This run uses the ASAP7 PDK with modified .lib files. The gates' delay, capacitance and power values were changed, so the results differ from those of the original ASAP7. The other PDK files (.lef, .gds, wire RC) are unchanged.

File: config.mk
export PLATFORM = asap7
export DESIGN_NAME = game_session_ctrl
export DESIGN_NICKNAME = d
export VERILOG_FILES = /design/src/rtl/game_ctrl_pkg.sv /design/src/rtl/paddle_cmd_hold.sv /design/src/rtl/game_session_ctrl.sv
export SDC_FILE = /design/constraint.sdc
export NUM_CORES = 1
export LEC_CHECK = 0
export ABC_AREA = 1
export ABC_CLOCK_PERIOD_IN_PS = 572
export BC_NLDM_LIB_FILES = /design/modified/asap7sc7p5t_AO_RVT_FF_nldm_211120.lib /design/modified/asap7sc7p5t_INVBUF_RVT_FF_nldm_220122.lib /design/modified/asap7sc7p5t_OA_RVT_FF_nldm_211120.lib /design/modified/asap7sc7p5t_SIMPLE_RVT_FF_nldm_211120.lib /design/modified/asap7sc7p5t_SEQ_RVT_FF_nldm_220123.lib
export BUFFER_PORTS_ARGS = -buffer_cell BUFx3_ASAP7_75t_R
export CORE_AREA = 1 1 16.6 10.6
export CORNER = BC
export CTS_BUF_LIST = BUFx4_ASAP7_75t_R BUFx8_ASAP7_75t_R
export CTS_CLUSTER_DIAMETER = 25
export CTS_CLUSTER_SIZE = 10
export DETAILED_ROUTE_END_ITERATION = 10
export DIE_AREA = 0 0 17.6 11.6
export GPL_TIMING_DRIVEN = 0
export PLACE_DENSITY = 0.64
export SYNTH_ARGS = -nofsm -noshare
export SYNTH_HDL_FRONTEND = slang
export SYNTH_SLANG_ARGS = --single-unit
File: constraint.sdc
# times in ps, capacitances in fF
create_clock -name clk -period 572 [get_ports clk]
set_clock_uncertainty 15 [all_clocks]
set_input_delay 114.4 -clock clk [delete_from_list [all_inputs] [get_ports clk]]
set_output_delay 114.4 -clock clk [all_outputs]
set_load 1 [all_outputs]
File: src/rtl/game_ctrl_pkg.sv
// Shared state encoding, paddle command codes and counter helpers for the
// Pong session controller.
package game_ctrl_pkg;

    localparam int CNT_W = 8;

    typedef enum logic [2:0] {
        ST_IDLE   = 3'd0,
        ST_START  = 3'd1,
        ST_RUN    = 3'd2,
        ST_REST   = 3'd3,
        ST_FINISH = 3'd4,
        ST_DONE   = 3'd5
    } state_e;

    localparam logic [1:0] PADDLE_UP   = 2'b10;
    localparam logic [1:0] PADDLE_DOWN = 2'b01;
    localparam logic [1:0] PADDLE_IDLE = 2'b00;

    // Totals stick at all-ones instead of wrapping.
    function automatic logic [CNT_W-1:0] sat_inc(input logic [CNT_W-1:0] v);
        return (v == '1) ? v : v + 1'b1;
    endfunction

endpackage

File: src/rtl/paddle_cmd_hold.sv
// Stretches a single decoded paddle strobe over CMD_HOLD cycles; the output
// drops to idle as soon as enable is withdrawn.
module paddle_cmd_hold
    import game_ctrl_pkg::*;
#(
    parameter int unsigned CMD_HOLD = 4
) (
    input  logic       clk_i,
    input  logic       rst_ni,
    input  logic [1:0] cmd_i,
    input  logic       cmd_valid_i,
    input  logic       en_i,
    output logic [1:0] paddle_control_o
);

    localparam int HOLD_W = $clog2(CMD_HOLD + 1);
    // The load cycle itself is the first held cycle, so the counter starts one short.
    localparam logic [HOLD_W-1:0] HOLD_LOAD = HOLD_W'(CMD_HOLD - 1);

    logic [HOLD_W-1:0] hold_q;
    logic [1:0]        paddle_q;
    logic              is_move;

    assign is_move = (cmd_i == PADDLE_UP) || (cmd_i == PADDLE_DOWN);

    always_ff @(posedge clk_i or negedge rst_ni) begin
        if (!rst_ni) begin
            hold_q   <= '0;
            paddle_q <= PADDLE_IDLE;
        end else if (!en_i) begin
            hold_q   <= '0;
            paddle_q <= PADDLE_IDLE;
        end else if (cmd_valid_i) begin
            if (is_move) begin
                hold_q   <= HOLD_LOAD;
                paddle_q <= cmd_i;
            end else begin
                hold_q   <= '0;
                paddle_q <= PADDLE_IDLE;
            end
        end else if (hold_q != '0) begin
            hold_q <= hold_q - 1'b1;
        end else begin
            paddle_q <= PADDLE_IDLE;
        end
    end

    assign paddle_control_o = paddle_q;

endmodule

File: src/rtl/game_session_ctrl.sv
// Session sequencer for the Pong Game datapath: runs NUM_ROUNDS rounds, drives
// the Game start/end handshakes, gates paddle commands and keeps session totals.
module game_session_ctrl
    import game_ctrl_pkg::*;
#(
    parameter int unsigned NUM_ROUNDS    = 8,
    parameter int unsigned REST_CYCLES   = 16,
    parameter int unsigned ROUND_TIMEOUT = 4096,
    parameter int unsigned CMD_HOLD      = 4
) (
    input  logic             clk,
    input  logic             reset,
    input  logic             session_start,
    input  logic             session_abort,
    output logic             game_start_valid,
    input  logic             game_start_ready,
    output logic             game_end_valid,
    input  logic             game_end_ready,
    input  logic             result_en,
    input  logic             game_result,
    input  logic             cmd_valid,
    input  logic [1:0]       cmd,
    output logic [1:0]       paddle_control,
    output logic             busy,
    output logic             done,
    output logic             timeout_flag,
    output logic [CNT_W-1:0] round_count,
    output logic [CNT_W-1:0] win_total,
    output logic [CNT_W-1:0] lose_total
);

    localparam int TMR_W = (ROUND_TIMEOUT > 2) ? $clog2(ROUND_TIMEOUT) : 1;
    localparam int RST_W = $clog2(REST_CYCLES + 1);

    localparam logic [TMR_W-1:0] TMR_LAST    = TMR_W'(ROUND_TIMEOUT - 1);
    localparam logic [RST_W-1:0] REST_LOAD   = RST_W'(REST_CYCLES - 1);
    localparam logic [CNT_W-1:0] ROUNDS_LAST = CNT_W'(NUM_ROUNDS);

    state_e            state_q;
    logic [CNT_W-1:0]  round_q;
    logic [CNT_W-1:0]  win_q;
    logic [CNT_W-1:0]  lose_q;
    logic [TMR_W-1:0]  timer_q;
    logic [RST_W-1:0]  rest_q;
    logic              timeout_q;
    logic              abort_q;
    logic              result_en_q;
    logic              start_valid_q;
    logic              end_valid_q;
    logic              busy_q;
    logic              done_q;

    logic              result_rise;
    logic              timer_hit;
    logic              paddle_en;
    logic [CNT_W-1:0]  round_next;

    assign result_rise = result_en && !result_en_q;
    assign timer_hit   = (timer_q == TMR_LAST);
    assign round_next  = round_q + 1'b1;
    // Drop the gate on the cycle RUN is left so the hold is gone in the next state.
    assign paddle_en   = (state_q == ST_RUN) && !result_rise && !timer_hit;

    always_ff @(posedge clk or negedge reset) begin
        if (!reset) begin
            state_q       <= ST_IDLE;
            round_q       <= '0;
            win_q         <= '0;
            lose_q        <= '0;
            timer_q       <= '0;
            rest_q        <= '0;
            timeout_q     <= 1'b0;
            abort_q       <= 1'b0;
            result_en_q   <= 1'b0;
            start_valid_q <= 1'b0;
            end_valid_q   <= 1'b0;
            busy_q        <= 1'b0;
            done_q        <= 1'b0;
        end else begin
            result_en_q <= result_en;
            done_q      <= 1'b0;
            case (state_q)
                ST_IDLE: begin
                    if (session_start) begin
                        round_q       <= '0;
                        win_q         <= '0;
                        lose_q        <= '0;
                        timeout_q     <= 1'b0;
                        abort_q       <= 1'b0;
                        start_valid_q <= 1'b1;
                        busy_q        <= 1'b1;
                        state_q       <= ST_START;
                    end
                end
                ST_START: begin
                    if (session_abort) begin
                        start_valid_q <= 1'b0;
                        if (game_end_ready) begin
                            end_valid_q <= 1'b1;
                            state_q     <= ST_FINISH;
                        end else begin
                            done_q  <= 1'b1;
                            state_q <= ST_DONE;
                        end
                    end else if (start_valid_q && game_start_ready) begin
                        start_valid_q <= 1'b0;
                        timer_q       <= '0;
                        state_q       <= ST_RUN;
                    end
                end
                ST_RUN: begin
                    timer_q <= timer_q + 1'b1;
                    if (session_abort) begin
                        abort_q <= 1'b1;
                    end
                    if (result_rise) begin
                        round_q <= round_next;
                        if (game_result) begin
                            win_q <= sat_inc(win_q);
                        end else begin
                            lose_q <= sat_inc(lose_q);
                        end
                        if ((round_next == ROUNDS_LAST) || abort_q || session_abort) begin
                            end_valid_q <= 1'b1;
                            state_q     <= ST_FINISH;
                        end else begin
                            rest_q  <= REST_LOAD;
                            state_q <= ST_REST;
                        end
                    end else if (timer_hit) begin
                        // Game is mid-round and cannot take an end handshake; it must be reset externally.
                        timeout_q <= 1'b1;
                        done_q    <= 1'b1;
                        state_q   <= ST_DONE;
                    end
                end
                ST_REST: begin
                    if (session_abort) begin
                        end_valid_q <= 1'b1;
                        state_q     <= ST_FINISH;
                    end else if (rest_q == '0) begin
                        start_valid_q <= 1'b1;
                        state_q       <= ST_START;
                    end else begin
                        rest_q <= rest_q - 1'b1;
                    end
                end
                ST_FINISH: begin
                    if (end_valid_q && game_end_ready) begin
                        end_valid_q <= 1'b0;
                        done_q      <= 1'b1;
                        state_q     <= ST_DONE;
                    end
                end
                ST_DONE: begin
                    busy_q  <= 1'b0;
                    state_q <= ST_IDLE;
                end
                default: begin
                    start_valid_q <= 1'b0;
                    end_valid_q   <= 1'b0;
                    busy_q        <= 1'b0;
                    state_q       <= ST_IDLE;
                end
            endcase
        end
    end

    paddle_cmd_hold #(
        .CMD_HOLD (CMD_HOLD)
    ) u_paddle_hold (
        .clk_i            (clk),
        .rst_ni           (reset),
        .cmd_i            (cmd),
        .cmd_valid_i      (cmd_valid),
        .en_i             (paddle_en),
        .paddle_control_o (paddle_control)
    );

    assign game_start_valid = start_valid_q;
    assign game_end_valid   = end_valid_q;
    assign busy             = busy_q;
    assign done             = done_q;
    assign timeout_flag     = timeout_q;
    assign round_count      = round_q;
    assign win_total        = win_q;
    assign lose_total       = lose_q;

endmodule
File: asap7_excerpts/config.mk
# From asap7/config.mk (excerpt)
# A value set with ?= is a default, which the design's own settings replace.
export DONT_USE_CELLS          = *x1p*_ASAP7* *xp*_ASAP7*
export DONT_USE_CELLS          += SDF* ICG*
export MIN_ROUTING_LAYER       ?= M2
export MIN_CLK_ROUTING_LAYER   ?= M4
export MAX_ROUTING_LAYER       ?= M7
File: asap7_excerpts/tech.lef
# From asap7/lef/asap7_tech_1x_201209.lef (excerpt)
LAYER M2
  TYPE ROUTING ;
  DIRECTION HORIZONTAL ;
  WIDTH 0.018 ;
  PITCH 0.045 0.036 ;
END M2
LAYER M3
  TYPE ROUTING ;
  DIRECTION VERTICAL ;
  PITCH 0.036 ;
  WIDTH 0.018 ;
END M3
LAYER M4
  TYPE ROUTING ;
  DIRECTION HORIZONTAL ;
  PITCH 0.048 ;
  WIDTH 0.024 ;
END M4
LAYER M5
  TYPE ROUTING ;
  DIRECTION VERTICAL ;
  PITCH 0.048 ;
  WIDTH 0.024 ;
END M5
LAYER M6
  TYPE ROUTING ;
  DIRECTION HORIZONTAL ;
  PITCH 0.064 ;
  WIDTH 0.032 ;
END M6
LAYER M7
  TYPE ROUTING ;
  DIRECTION VERTICAL ;
  PITCH 0.064 ;
  WIDTH 0.032 ;
  TYPE ROUTING ;
  DIRECTION VERTICAL ;
END M7
# From asap7/lef/asap7sc7p5t_28_R_1x_220121a.lef (excerpt)
SITE asap7sc7p5t
  CLASS CORE ;
  SIZE 0.054 BY 0.270 ;
END asap7sc7p5t
File: asap7_excerpts/setRC.tcl
# From asap7/setRC.tcl (excerpt)
# Resistance in kohm and capacitance in fF, per um of wire. Final timing uses extracted values instead.
set_layer_rc -layer M2 -resistance 4.62311E-02 -capacitance 1.84542E-01
set_layer_rc -layer M3 -resistance 3.63251E-02 -capacitance 1.53955E-01
set_layer_rc -layer M4 -resistance 2.03083E-02 -capacitance 1.89434E-01
set_layer_rc -layer M5 -resistance 1.93005E-02 -capacitance 1.71593E-01
set_layer_rc -layer M6 -resistance 1.18619E-02 -capacitance 1.76146E-01
set_layer_rc -layer M7 -resistance 1.25311E-02 -capacitance 1.47030E-01
set_wire_rc -signal -resistance 3.23151E-02 -capacitance 1.73323E-01
set_wire_rc -clock -resistance 5.13971E-02 -capacitance 1.44549E-01
File: asap7_excerpts/modified/cells.lib
/* modified .lib (not the original values) */
/* An excerpt, not the whole library; the values are the modified ones that the flow read. It holds,
   for a selection of cell families, the type with the most total area after synthesis of the first
   run. It also covers part of the worst setup path after synthesis of the first run. Some of that
   path's arcs have their delay table, with only the index points near the path's slews and loads.
   Of an arc's conditions, only those that set its delay on the path are kept. Further tables are
   examples, with their first few index points only. Units and nominal conditions, the same in each
   file, are given once. Everything else is left out. */
/* /design/modified/asap7sc7p5t_AO_RVT_FF_nldm_211120.lib (modified) */
library (asap7sc7p5t_AO_RVT_FF_nldm_211120) {
  delay_model : table_lookup;
  capacitive_load_unit (1,ff);
  leakage_power_unit : "1pW";
  time_unit : "1ps";
  voltage_unit : "1V";
  nom_voltage : 0.77;
  lu_table_template (delay_template_7x7_x1) {
    variable_1 : input_net_transition;
    variable_2 : total_output_net_capacitance;
  }
  power_lut_template (power_template_7x7_x1) {
    variable_1 : input_transition_time;
    variable_2 : total_output_net_capacitance;
  }
  cell (AOI211x1_ASAP7_75t_R) {
    area : 0.17496;
    pin (Y) {
      direction : output;
      function : "(!A1 * !B * !C) + (!A2 * !B * !C)";
      timing () {
        related_pin : "A2";
        timing_sense : negative_unate;
        timing_type : combinational;
        cell_fall (delay_template_7x7_x1) {
          index_1 ("5, 10, 20");
          index_2 ("1.44, 2.88, 5.76");
          values ( \
            "12.722, 17.8506, 27.9227", \
            "13.9495, 19.0303, 29.2027", \
            "16.5204, 21.7112, 31.7767" \
          );
        }
      }
    }
    pin (A1) {
      direction : input;
      capacitance : 0.641039;
    }
    pin (A2) {
      direction : input;
      capacitance : 0.6979;
    }
    pin (B) {
      direction : input;
      capacitance : 0.682551;
    }
    pin (C) {
      direction : input;
      capacitance : 0.741776;
    }
  }
  cell (AOI21x1_ASAP7_75t_R) {
    area : 0.11664;
    leakage_power () {
      value : 63.8262;
    }
    pin (Y) {
      direction : output;
      function : "(!A1 * !B) + (!A2 * !B)";
      timing () {
        related_pin : "B";
        timing_sense : negative_unate;
        timing_type : combinational;
        when : "(A1 * !A2)";
        cell_rise (delay_template_7x7_x1) {
          index_1 ("10, 20");
          index_2 ("0.36, 0.72, 1.44, 2.88, 5.76, 11.52, 23.04");
          values ( \
            "7.00353, 7.86879, 9.53746, 12.788, 19.2054, 31.9255, 57.3187", \
            "8.8017, 9.95654, 12.0536, 15.5572, 22.0034, 34.6471, 60.025" \
          );
        }
      }
      internal_power () {
        related_pin : "B";
        when : "(!A1 * !A2)";
        rise_power (power_template_7x7_x1) {
          index_1 ("5, 10, 20");
          index_2 ("0.36, 0.72, 1.44");
          values ( \
            "0.250096, 0.253778, 0.257605", \
            "0.245887, 0.24793, 0.251534", \
            "0.249156, 0.249887, 0.251198" \
          );
        }
      }
    }
    pin (A1) {
      direction : input;
      capacitance : 0.867853;
    }
    pin (A2) {
      direction : input;
      capacitance : 0.762839;
    }
    pin (B) {
      direction : input;
      capacitance : 0.869134;
    }
  }
}
/* /design/modified/asap7sc7p5t_INVBUF_RVT_FF_nldm_220122.lib (modified) */
library (asap7sc7p5t_INVBUF_RVT_FF_nldm_211120) {
  lu_table_template (delay_template_7x7_x1) {
    variable_1 : input_net_transition;
    variable_2 : total_output_net_capacitance;
  }
  cell (BUFx2_ASAP7_75t_R) {
    area : 0.0729;
    leakage_power () {
      value : 89.588;
    }
    pin (Y) {
      direction : output;
      function : "A";
    }
    pin (A) {
      direction : input;
      capacitance : 0.55396;
    }
  }
  cell (BUFx6f_ASAP7_75t_R) {
    area : 0.1458;
    pin (Y) {
      direction : output;
      function : "A";
      timing () {
        related_pin : "A";
        timing_sense : positive_unate;
        timing_type : combinational;
        cell_rise (delay_template_7x7_x1) {
          index_1 ("20, 40, 80");
          index_2 ("5.76, 11.52");
          values ( \
            "22.4401, 26.3006", \
            "27.088, 31.0452", \
            "33.1713, 37.2607" \
          );
        }
      }
    }
    pin (A) {
      direction : input;
      capacitance : 1.27983;
    }
  }
  cell (INVx1_ASAP7_75t_R) {
    area : 0.04374;
    leakage_power () {
      value : 42.4011;
    }
    pin (Y) {
      direction : output;
      function : "!A";
    }
    pin (A) {
      direction : input;
      capacitance : 0.656367;
    }
  }
  cell (INVx4_ASAP7_75t_R) {
    area : 0.08748;
    pin (Y) {
      direction : output;
      function : "!A";
      timing () {
        related_pin : "A";
        timing_sense : negative_unate;
        timing_type : combinational;
        cell_fall (delay_template_7x7_x1) {
          index_1 ("10, 20, 40");
          index_2 ("2.88, 5.76");
          values ( \
            "7.14827, 9.86658", \
            "8.98393, 12.5299", \
            "11.241, 16.0314" \
          );
        }
      }
    }
    pin (A) {
      direction : input;
      capacitance : 2.48957;
    }
  }
}
/* /design/modified/asap7sc7p5t_OA_RVT_FF_nldm_211120.lib (modified) */
library (asap7sc7p5t_OA_RVT_FF_nldm_211120) {
  lu_table_template (delay_template_7x7_x1) {
    variable_1 : input_net_transition;
    variable_2 : total_output_net_capacitance;
  }
  cell (OAI21x1_ASAP7_75t_R) {
    area : 0.11664;
    leakage_power () {
      value : 113.553;
    }
    pin (Y) {
      direction : output;
      function : "(!A1 * !A2) + (!B)";
      timing () {
        related_pin : "A1";
        timing_sense : negative_unate;
        timing_type : combinational;
        cell_rise (delay_template_7x7_x1) {
          index_1 ("5, 10, 20");
          index_2 ("0.72, 1.44");
          values ( \
            "7.16665, 8.96764", \
            "8.58175, 10.3545", \
            "10.9434, 13.136" \
          );
        }
      }
    }
    pin (A1) {
      direction : input;
      capacitance : 0.842663;
    }
    pin (A2) {
      direction : input;
      capacitance : 0.733666;
    }
    pin (B) {
      direction : input;
      capacitance : 0.937645;
    }
  }
}
/* /design/modified/asap7sc7p5t_SIMPLE_RVT_FF_nldm_211120.lib (modified) */
library (asap7sc7p5t_SIMPLE_RVT_FF_nldm_250407) {
  lu_table_template (delay_template_7x7) {
    variable_1 : input_net_transition;
    variable_2 : total_output_net_capacitance;
  }
  power_lut_template (power_template_7x7) {
    variable_1 : input_transition_time;
    variable_2 : total_output_net_capacitance;
  }
  cell (AND3x1_ASAP7_75t_R) {
    area : 0.08748;
    cell_leakage_power : 73.5098;
    leakage_power () {
      value : 73.5098;
    }
    pin (Y) {
      direction : output;
      function : "(A * B * C)";
      timing () {
        related_pin : "A";
        timing_sense : positive_unate;
        timing_type : combinational;
        cell_rise (delay_template_7x7) {
          index_1 ("5, 10");
          index_2 ("0.72, 1.44, 2.88");
          values ( \
            "21.8068, 25.3509, 31.4028", \
            "23.5453, 27.0697, 33.1122" \
          );
        }
      }
    }
    pin (A) {
      direction : input;
      capacitance : 0.535724;
    }
    pin (B) {
      direction : input;
      capacitance : 0.502207;
    }
    pin (C) {
      direction : input;
      capacitance : 0.529242;
    }
  }
  cell (NAND2x1_ASAP7_75t_R) {
    area : 0.08748;
    cell_leakage_power : 51.8462;
    leakage_power () {
      value : 51.8462;
    }
    pin (Y) {
      direction : output;
      function : "(!A) + (!B)";
      timing () {
        related_pin : "A";
        timing_sense : negative_unate;
        timing_type : combinational;
        cell_rise (delay_template_7x7) {
          index_1 ("5, 10");
          index_2 ("0.72, 1.44, 2.88");
          values ( \
            "10.6243, 13.3674, 18.6995", \
            "12.8698, 15.6292, 20.9977" \
          );
        }
      }
    }
    pin (A) {
      direction : input;
      capacitance : 1.12214;
    }
    pin (B) {
      direction : input;
      capacitance : 1.12377;
    }
  }
  cell (NOR2x1_ASAP7_75t_R) {
    area : 0.08748;
    cell_leakage_power : 42.2031;
    leakage_power () {
      value : 42.2031;
    }
    pin (Y) {
      direction : output;
      function : "(!A * !B)";
      timing () {
        related_pin : "B";
        timing_sense : negative_unate;
        timing_type : combinational;
        cell_fall (delay_template_7x7) {
          index_1 ("10, 20");
          index_2 ("0.72, 1.44");
          values ( \
            "8.01593, 10.2517", \
            "9.95563, 12.9119" \
          );
        }
      }
      internal_power () {
        related_pin : "B";
        rise_power (power_template_7x7) {
          index_1 ("5, 10, 20");
          index_2 ("0.72, 1.44, 2.88");
          values ( \
            "0.681849, 0.697607, 0.71028", \
            "0.66433, 0.677397, 0.694618", \
            "0.661234, 0.667864, 0.678847" \
          );
        }
      }
    }
    pin (A) {
      direction : input;
      capacitance : 1.02407;
    }
    pin (B) {
      direction : input;
      capacitance : 1.03794;
    }
  }
  cell (NOR2x2_ASAP7_75t_R) {
    area : 0.1458;
    pin (Y) {
      direction : output;
      function : "(!A * !B)";
      timing () {
        related_pin : "B";
        timing_sense : negative_unate;
        timing_type : combinational;
        cell_rise (delay_template_7x7) {
          index_1 ("40, 80");
          index_2 ("2.88, 5.76");
          values ( \
            "17.2289, 23.8882", \
            "22.0405, 30.7569" \
          );
        }
      }
    }
    pin (A) {
      direction : input;
      capacitance : 1.98181;
    }
    pin (B) {
      direction : input;
      capacitance : 2.09299;
    }
  }
  cell (OR4x1_ASAP7_75t_R) {
    area : 0.10206;
    cell_leakage_power : 86.0455;
    leakage_power () {
      value : 86.0455;
    }
    pin (Y) {
      direction : output;
      function : "(A) + (B) + (C) + (D)";
      timing () {
        related_pin : "A";
        timing_sense : positive_unate;
        timing_type : combinational;
        cell_rise (delay_template_7x7) {
          index_1 ("5, 10");
          index_2 ("0.72, 1.44, 2.88");
          values ( \
            "13.4926, 16.2785, 21.5031", \
            "15.4205, 18.2097, 23.4496" \
          );
        }
      }
    }
    pin (A) {
      direction : input;
      capacitance : 0.683207;
    }
    pin (B) {
      direction : input;
      capacitance : 0.638191;
    }
    pin (C) {
      direction : input;
      capacitance : 0.636827;
    }
    pin (D) {
      direction : input;
      capacitance : 0.655661;
    }
  }
  cell (TIEHIx1_ASAP7_75t_R) {
    area : 0.04374;
    cell_leakage_power : 1.08971;
    leakage_power () {
      value : 1.08971;
    }
    pin (H) {
      direction : output;
      function : "1";
    }
  }
  cell (XOR2x2_ASAP7_75t_R) {
    area : 0.16038;
    cell_leakage_power : 181.378;
    leakage_power () {
      value : 181.378;
    }
    pin (Y) {
      direction : output;
      function : "(A * !B) + (!A * B)";
      timing () {
        related_pin : "A";
        timing_sense : non_unate;
        timing_type : combinational;
        cell_rise (delay_template_7x7) {
          index_1 ("5, 10, 20");
          index_2 ("1.44, 2.88");
          values ( \
            "18.0726, 20.0952", \
            "19.2206, 21.2465", \
            "21.2171, 23.2447" \
          );
        }
      }
    }
    pin (A) {
      direction : input;
      capacitance : 0.985868;
    }
    pin (B) {
      direction : input;
      capacitance : 1.07092;
    }
  }
}
/* /design/modified/asap7sc7p5t_SEQ_RVT_FF_nldm_220123.lib (modified) */
library (asap7sc7p5t_SEQ_RVT_FF_nldm_220123) {
  lu_table_template (delay_template_7x7) {
    variable_1 : input_net_transition;
    variable_2 : total_output_net_capacitance;
  }
  power_lut_template (passive_power_template_7x1) {
    variable_1 : input_transition_time;
  }
  cell (DFFASRHQNx1_ASAP7_75t_R) {
    area : 0.37908;
    leakage_power () {
      value : 125.843;
    }
    pin (QN) {
      direction : output;
      function : "IQN";
      timing () {
        related_pin : "CLK";
        timing_sense : non_unate;
        timing_type : rising_edge;
        cell_rise (delay_template_7x7) {
          index_1 ("5, 10, 20");
          index_2 ("0.72, 1.44");
          values ( \
            "48.3965, 53.0233", \
            "50.3813, 55.0213", \
            "53.9285, 58.5691" \
          );
        }
      }
    }
    pin (CLK) {
      direction : input;
      capacitance : 0.452837;
      internal_power () {
        when : "(!D * !RESETN * !SETN * !QN)";
        rise_power (passive_power_template_7x1) {
          index_1 ("5, 10, 20");
          values ( \
            "0.291015, 0.286804, 0.282726" \
          );
        }
      }
    }
    pin (D) {
      direction : input;
      capacitance : 0.561086;
    }
    pin (RESETN) {
      direction : input;
      capacitance : 0.722618;
    }
    pin (SETN) {
      direction : input;
      capacitance : 1.04801;
    }
    ff (IQN,IQNN) {
      clear : "!SETN";
      clocked_on : "CLK";
      next_state : "!D";
      preset : "!RESETN";
    }
  }
}
(results with the modified .lib)
**Cells and area after synthesis of the first run, for the excerpt's cell types**

Instances and area:

| library cell | count | total area (µm²) |
|---|---|---|
| DFFASRHQNx1 | 56 | 21.228 |
| NOR2x1 | 58 | 5.074 |
| AOI21x1 | 43 | 5.016 |
| OAI21x1 | 29 | 3.383 |
| INVx1 | 76 | 3.324 |
| AOI211x1 | 16 | 2.799 |
| NAND2x1 | 25 | 2.187 |
| AND3x1 | 13 | 1.137 |
| XOR2x2 | 7 | 1.123 |
| BUFx2 | 12 | 0.875 |
| NOR2x2 | 3 | 0.437 |
| OR4x1 | 2 | 0.204 |
| BUFx6f | 1 | 0.146 |
| INVx4 | 1 | 0.087 |
| TIEHIx1 | 1 | 0.044 |
| other types (20) | 73 | 8.500 |
| all cells | 416 | 55.564 |

**Worst setup path after synthesis of the first run, arc by arc**

OpenSTA, ideal clock, no wires.

- Kind: input -> register
- Arrival at the input port: 114.4 ps

Arcs:

| library cell | timing arc | transitions | input slew (ps) | output load (fF) | arc delay (ps) | output arrival (ps) |
|---|---|---|---|---|---|---|
| AOI211x1 | A2 -> Y | rise -> fall | 0.0 | 3.99 | 20.5 | 134.9 |
| NOR2x2 | B -> Y | fall -> rise | 40.3 | 4.70 | 21.5 | 156.4 |
| INVx4 | A -> Y | rise -> fall | 28.3 | 4.97 | 12.9 | 169.2 |
| AOI21x1 | B -> Y | fall -> rise | 15.8 | 7.51 | 24.7 | 193.9 |
| BUFx6f | A -> Y | rise -> rise | 42.2 | 8.93 | 29.6 | 223.5 |
| NOR2x1 | B -> Y | rise -> fall | 17.5 | 0.87 | 10.0 | 233.6 |
| AOI21x1 | B -> Y | fall -> rise | 15.4 | 0.56 | 8.5 | 242.1 |

- Arrival time: 242.1 ps
- Required time: 537.4 ps
- Slack: 295.3 ps

(results with the modified .lib)
==> results of run 1 <==
[kinds of logic after synthesis]
| logic type | Yosys count |
|---|---|
| AND/OR/NAND/NOR | 120 |
| flip-flops | 56 |
| XOR/XNOR | 8 |
| other | 1 |
| AO/OA/AOI/OAI | 135 |
| buffers and inverters | 96 |
[through the flow]
step            util  instances  hold slack (ps)  setup WS, ps  total power, W
2_1_floorplan      -        471             28.9           295        0.000432
3_3_place_gp   0.433        582             30.5           255        0.000499
3_5_place_dp   0.433        582             31.5           254        0.000504
4_1_cts        0.438        590             31.8           252        0.000572
5_1_grt        0.438        590             31.4           244        0.000597
6_report       0.438        590             31.5           253        0.000568
[layout by cell type, fill, tap and decap left out, drive strengths merged]
| master | instances |
|---|---|
| INV | 83 |
| BUF | 62 |
| NOR2 | 61 |
| DFFASRHQN | 56 |
| TIEHI | 56 |
| AOI21 | 43 |
| OAI21 | 29 |
| NAND2 | 27 |
| AO21 | 24 |
| AOI211 | 16 |
| AND3 | 13 |
| XOR2 | 7 |
| AND2 | 7 |
| NAND3 | 5 |
| NOR3 | 5 |
| OA211 | 4 |
| OA21 | 4 |
| AO22 | 3 |
| OAI22 | 3 |
| AO32 | 2 |
| OR4 | 2 |
| AOI221 | 2 |
| AO31 | 2 |
| XNOR2 | 1 |
| AO221 | 1 |
| AOI22 | 1 |
| OA22 | 1 |
[state kept, by name, indices dropped and copies added, names as in the netlist, 2 cells and up]
name and flops:
lose_total 8, u_paddle_hold.hold_q 3, round_count 8, state_q 3, timer_q 12, rest_q 5
win_total 8, u_paddle_hold.paddle_control_o 2
[worst max-delay path, stage by stage, from the launching register on]
cell	delay, ps
DFFASRHQNx1	77
INVx1	27
BUFx3	24
[how the worst min path moves through the flow]
stage,depth (start not counted),from,slack [ps],endpoint
after floorplan,1,busy,29,busy
after global placement,1,busy,31,busy
after detailed placement,1,busy,32,busy
after CTS,1,busy,32,busy
after global routing,1,result_en,31,result_en_q
final,1,busy,32,busy
[power by group]
group	total [W]	leakage, nW	internal, W	switching [W]
logic	0.000306	23.2	0.000123	0.000183
clock network	0.0000701	0.576	0.0000243	0.0000459
registers	0.000191	4.02	0.000149	0.0000417
[layer usage]
layer,GRT usage,vias up
M1,-,1502
M2,0.170,2178
M3,0.122,152
M4,0.0213,25
M5,0.0107,0
M6,0,0
M7,0,-
[synth_stat cells, types with 7 or more instances]
cell         instances
AND3x1              13
AOI211x1            16
AOI21x1             43
DFFASRHQNx1         56
AND2x2               7
BUFx2               12
OAI21x1             29
XOR2x2               7
INVx1               76
NAND2x1             25
AO21x1              24
NOR2x1              58
[layout make-up]
type	instances	area (µm²)	share of cell area
clock inverters	2	0.131	0.00204
multi-input cells	263	29.4	0.457
well taps	70	2.04	0.0317
plain buffers	15	1.22	0.0190
tie cells	56	2.45	0.0381
repair buffers	41	3.59	0.0557
clock buffers	6	0.612	0.00952
flip-flops and latches	56	21.2	0.330
inverters	81	3.69	0.0573
==> impl_metrics.json, run 1 <==
{
  "tightestPinTransition_ps": 171,
  "first_pass_iters": 2,
  "p_leak_nw": 27.8,
  "ir_worst_vdd_v": 0.00193,
  "crit_type": "flop to output port",
  "post_dp_cell_area_um2": 63.6,
  "grtUsageTotal": 0.0660,
  "crit_path_end_kind": "output port",
  "crit_fanout": 5,
  "die_h_um": 11.6,
  "status": "complete, no violations",
  "synth_cells": 416,
  "top_layer_used": "M5",
  "grt-ovfl-total": 0,
  "num_io_pins": 42,
  "synthAdderAreaFrac": 0,
  "p_per_area_nw_per_um2": 8820,
  "cp-endpoint": "round_count[4]",
  "insertion_delay_ps": 60,
  "synth-simple-area-share": 0.208,
  "setup-tns-final_ps": 0,
  "post_synth.cell_area_avg_um2": 0.134,
  "grt_pass1_vias": 3690,
  "yosys_warnings": 1,
  "dieArea_um2": 204,
  "yosysSeqAreaShare": 0.382,
  "finalHoldViolations": 0,
  "rows": 35,
  "async_flop_share": 1.00,
  "timing.critical_path.from": "round_count[4]",
  "grt_max_degree": 57,
  "reg2regPathDepth": 8,
  "vias": 3857,
  "n_fill_cell": 751,
  "r2r-start": "state_q[2]",
  "drt-vias-per-instance": 6.54,
  "die_w_um": 17.6,
  "initial_core_util": 0.378,
  "clkSinkCount": 56,
  "yosys-top-cells-area": "DFFASRHQNx1 38%, NOR2x1 9.1%, AOI21x1 9.0%",
  "path_clk_slew_ps": 30,
  "synth_top_cell_by_area": "DFFASRHQNx1",
  "final_net_count": 530,
  "dpl.hpwl_um": 813,
  "critPathRequiredTime_ps": 443,
  "cts_hold_buffers": 0,
  "finalWeightedCongestion": 0.558,
  "wl_m2_um": 484,
  "ys.flop_type": "DFFASRHQNx1",
  "cts_tree": "built",
  "drt_iter0_drc": 71,
  "min_period_over_period": 0.557,
  "cts_buffers": 5,
  "synth_top_area_frac": 0.382,
  "h-tree-depth": 2,
  "cts_resized": 0,
  "ys_seq_elements": 56,
  "syn_area_um2": 55.6,
  "setup_viol": 0,
  "cp-start-kind": "flop",
  "synth_compound_area_frac": 0.298,
  "drive_gt1_frac": 0.192,
  "synthXorXnorAreaFrac": 0.0231,
  "syn2layout_area_growth_pct": 15.8,
  "cp.arrival_ps": 189,
  "period_minus_slack_ps": 319,
  "grt_pass1_wl_um": 1760,
  "max_freq_mhz": 3140,
  "root_buffer": "BUFx4",
  "numPortBuffers": 41,
  "wl_m3_um": 481,
  "core-area_um2": 147,
  "hold_path.class": "flop to flop",
  "drc": 0,
  "routed_wl_um": 1070,
  "reg2reg_to": "lose_total[6]",
  "yosysUniqueCellTypes": 35,
  "diodes": 0,
  "ff2ff_setup_slack_ps": 270,
  "wl_m4_um": 78,
  "postCtsSetupBuffers": 0,
  "drt-wirelength-per-cell_um": 1.81,
  "final_cell_area_um2": 64.3,
  "cap_violations": 0,
  "rsz0062_at_grt": "no",
  "synth_comb_area_leader": "compound AO/OA/AOI/OAI gates",
  "drv_slew": 0,
  "antenna_left": 0,
  "slew_headroom": 0.465,
  "clockBufferDepth": 2
}
No activity file was read; power rests on OpenSTA's default activity.
==> run 2, diff against run 1 <==
--- a/config.mk
+++ b/config.mk
@@ -6,7 +6,7 @@
 export NUM_CORES = 1
 export LEC_CHECK = 0
 export ABC_AREA = 1
-export ABC_CLOCK_PERIOD_IN_PS = 572
+export ABC_CLOCK_PERIOD_IN_PS = 283
 export BC_NLDM_LIB_FILES = /design/modified/asap7sc7p5t_AO_RVT_FF_nldm_211120.lib /design/modified/asap7sc7p5t_INVBUF_RVT_FF_nldm_220122.lib /design/modified/asap7sc7p5t_OA_RVT_FF_nldm_211120.lib /design/modified/asap7sc7p5t_SIMPLE_RVT_FF_nldm_211120.lib /design/modified/asap7sc7p5t_SEQ_RVT_FF_nldm_220123.lib
 export BUFFER_PORTS_ARGS = -buffer_cell BUFx3_ASAP7_75t_R
 export CORE_AREA = 1 1 16.6 10.6
@@ -17,7 +17,7 @@
 export DETAILED_ROUTE_END_ITERATION = 10
 export DIE_AREA = 0 0 17.6 11.6
 export GPL_TIMING_DRIVEN = 0
-export PLACE_DENSITY = 0.64
+export PLACE_DENSITY = 0.66
 export SYNTH_ARGS = -nofsm -noshare
 export SYNTH_HDL_FRONTEND = slang
 export SYNTH_SLANG_ARGS = --single-unit
==> constraint.sdc (replaced) <==
# times in ps, capacitances in fF
create_clock -name clk -period 283 [get_ports clk]
set_clock_uncertainty 15 [all_clocks]
set_input_delay 56.6 -clock clk [delete_from_list [all_inputs] [get_ports clk]]
set_output_delay 56.6 -clock clk [all_outputs]
set_load 1 [all_outputs]
(results with the modified .lib)
==> impl_metrics.json, run 2 (synthesis results as in run 1) <==
{
  "path_clk_slew_ps": 29,
  "ir_worst_vdd_v": 0.00411,
  "n_fill_cell": 735,
  "routed_wl_um": 1050,
  "first_pass_iters": 3,
  "finalHoldViolations": 0,
  "h-tree-depth": 2,
  "insertion_delay_ps": 60,
  "switching_share": 0.467,
  "clockBufferDepth": 2,
  "final_net_count": 549,
  "min_period_over_period": 0.957,
  "dieArea_um2": 204,
  "largest_reg_flops": 12,
  "drv_slew": 0,
  "crit_type": "flop to flop",
  "wl_m2_um": 456,
  "drt_iter0_drc": 51,
  "setup_viol": 0,
  "antenna_left": 0,
  "drive_gt1_frac": 0.230,
  "vias": 3944,
  "crit_path_end_kind": "flop",
  "ff2ff_setup_slack_ps": 12,
  "drt-wirelength-per-cell_um": 1.73,
  "p_sw_w": 0.000561,
  "rows": 35,
  "die_h_um": 11.6,
  "period_minus_slack_ps": 271,
  "p_int_w": 0.000640,
  "drt-vias-per-instance": 6.48,
  "grt_pass1_vias": 3635,
  "core-area_um2": 147,
  "syn2layout_area_growth_pct": 19.2,
  "max_freq_mhz": 3690,
  "cp.arrival_ps": 302,
  "tightestPinTransition_ps": 190,
  "cts_tree": "built",
  "dpl.hpwl_um": 800,
  "critPathRequiredTime_ps": 314,
  "place_ws_ps": -14.9,
  "initial_core_util": 0.378,
  "clockPowerShare": 0.117,
  "status": "complete, no violations",
  "crit_fanout": 8,
  "numPortBuffers": 41,
  "grtUsageTotal": 0.0639,
  "final_common_cell": "INVx1",
  "p_leak_nw": 29.7,
  "cap_violations": 0,
  "grt_pass1_wl_um": 1720,
  "clkSinkCount": 56,
  "wl_m4_um": 108,
  "finalWeightedCongestion": 0.535,
  "seqPwrFrac": 0.316,
  "hold_path.class": "primary input to asynchronous set/reset pin",
  "final_util": 0.451,
  "grt_max_degree": 57,
  "root_buffer": "BUFx4",
  "diodes": 0,
  "regMostFlops": "timer_q",
  "num_io_pins": 42,
  "power.share.combinational": 0.568,
  "drc": 0,
  "slew_headroom": 0.405,
  "grt-ovfl-total": 0,
  "rsz0062_at_grt": "no",
  "worst_slack_ps": 12.2,
  "cp-start-kind": "flop",
  "wl_m3_um": 470,
  "mostFrequentLayoutCells": "75 x INVx1, 56 x NOR2x1, 56 x DFFASRHQNx1, 56 x TIEHIx1, 55 x BUFx3",
  "cts_buffers": 5,
  "die_w_um": 17.6,
  "p_per_area_nw_per_um2": 18100
}
==> run 2: changes by cell type in the layout (fill, tap and decap cells not counted), sizes merged <==
cell  previous run  this run
BUF             62        81
==> run 2: timing repair <==
action | CTS | global route
hold buffers | 4 | 0
hold endpoints to repair | 4 | 0
resized for setup | 2 | 4
pin swaps | 3 | 4
setup buffers | 4 | 11
endpoints found under the setup margin | 17 | 15
==> run 2: stage by stage <==
stage	instances	total power, W	hold slack (ps)	cell area [µm²]	TNS (ps)
final	609	0.00120	0.854	66.2	0
after global routing	609	0.00126	0.0878	66.2	0
after CTS	598	0.00118	0.705	65.1	0
after detailed placement	582	0.00102	31.1	63.6	-88.9
after global placement	582	0.00101	30.6	63.6	-67.2
after floorplan	471	0.000872	19.5	58.0	0
==> run 2: final cells by class <==
class	instances	area (µm²)	share of cell area
multi-input cells	263	29.5	0.446
clock buffers	6	0.612	0.00924
repair buffers	60	5.31	0.0801
well taps	70	2.04	0.0308
inverters	81	3.72	0.0561
plain buffers	15	1.22	0.0185
flip-flops and latches	56	21.2	0.320
tie cells	56	2.45	0.0370
clock inverters	2	0.131	0.00198
==> run 2: worst paths after layout <==
check,endpoint,cells after the start,startpoint
max,win_total[7],8,win_total[1]
max in group asynchronous,round_count[7],2,reset
min,u_paddle_hold.paddle_control_o[0],2,reset
min in group clk,u_paddle_hold.paddle_control_o[1],4,cmd_valid
min reg2reg,busy,1,busy
max reg2reg,win_total[7],8,win_total[1]
==> run 2: per-layer routing <==
metal	track usage	up-vias	part of all wire
M1	-	1540	-
M2	0.167	2194	0.43
M3	0.115	190	0.45
M4	0.0222	20	0.10
M5	0.00906	0	0.015
M6	0	0	0
M7	0	-	0
==> run 2: critical path: stages (launching register included) <==
cell and delay, ps:
DFFASRHQNx1 72, NOR2x1 24, NAND2x1 29, NOR2x1 24, NAND2x1 24, NOR2x1 17, AOI21x1 26, NAND2x1 15
OAI21x1 10
==> run 2: power by group through the flow <==
stage / clock (W) / combinational (W) / sequential [W]
floorplan: 0 / 0.000488 / 0.000384
global placement: 0 / 0.000618 / 0.000392
detailed placement: 0 / 0.000625 / 0.000392
CTS: 0.000144 / 0.000648 / 0.000383
global route: 0.000150 / 0.000724 / 0.000385
finish: 0.000140 / 0.000682 / 0.000379
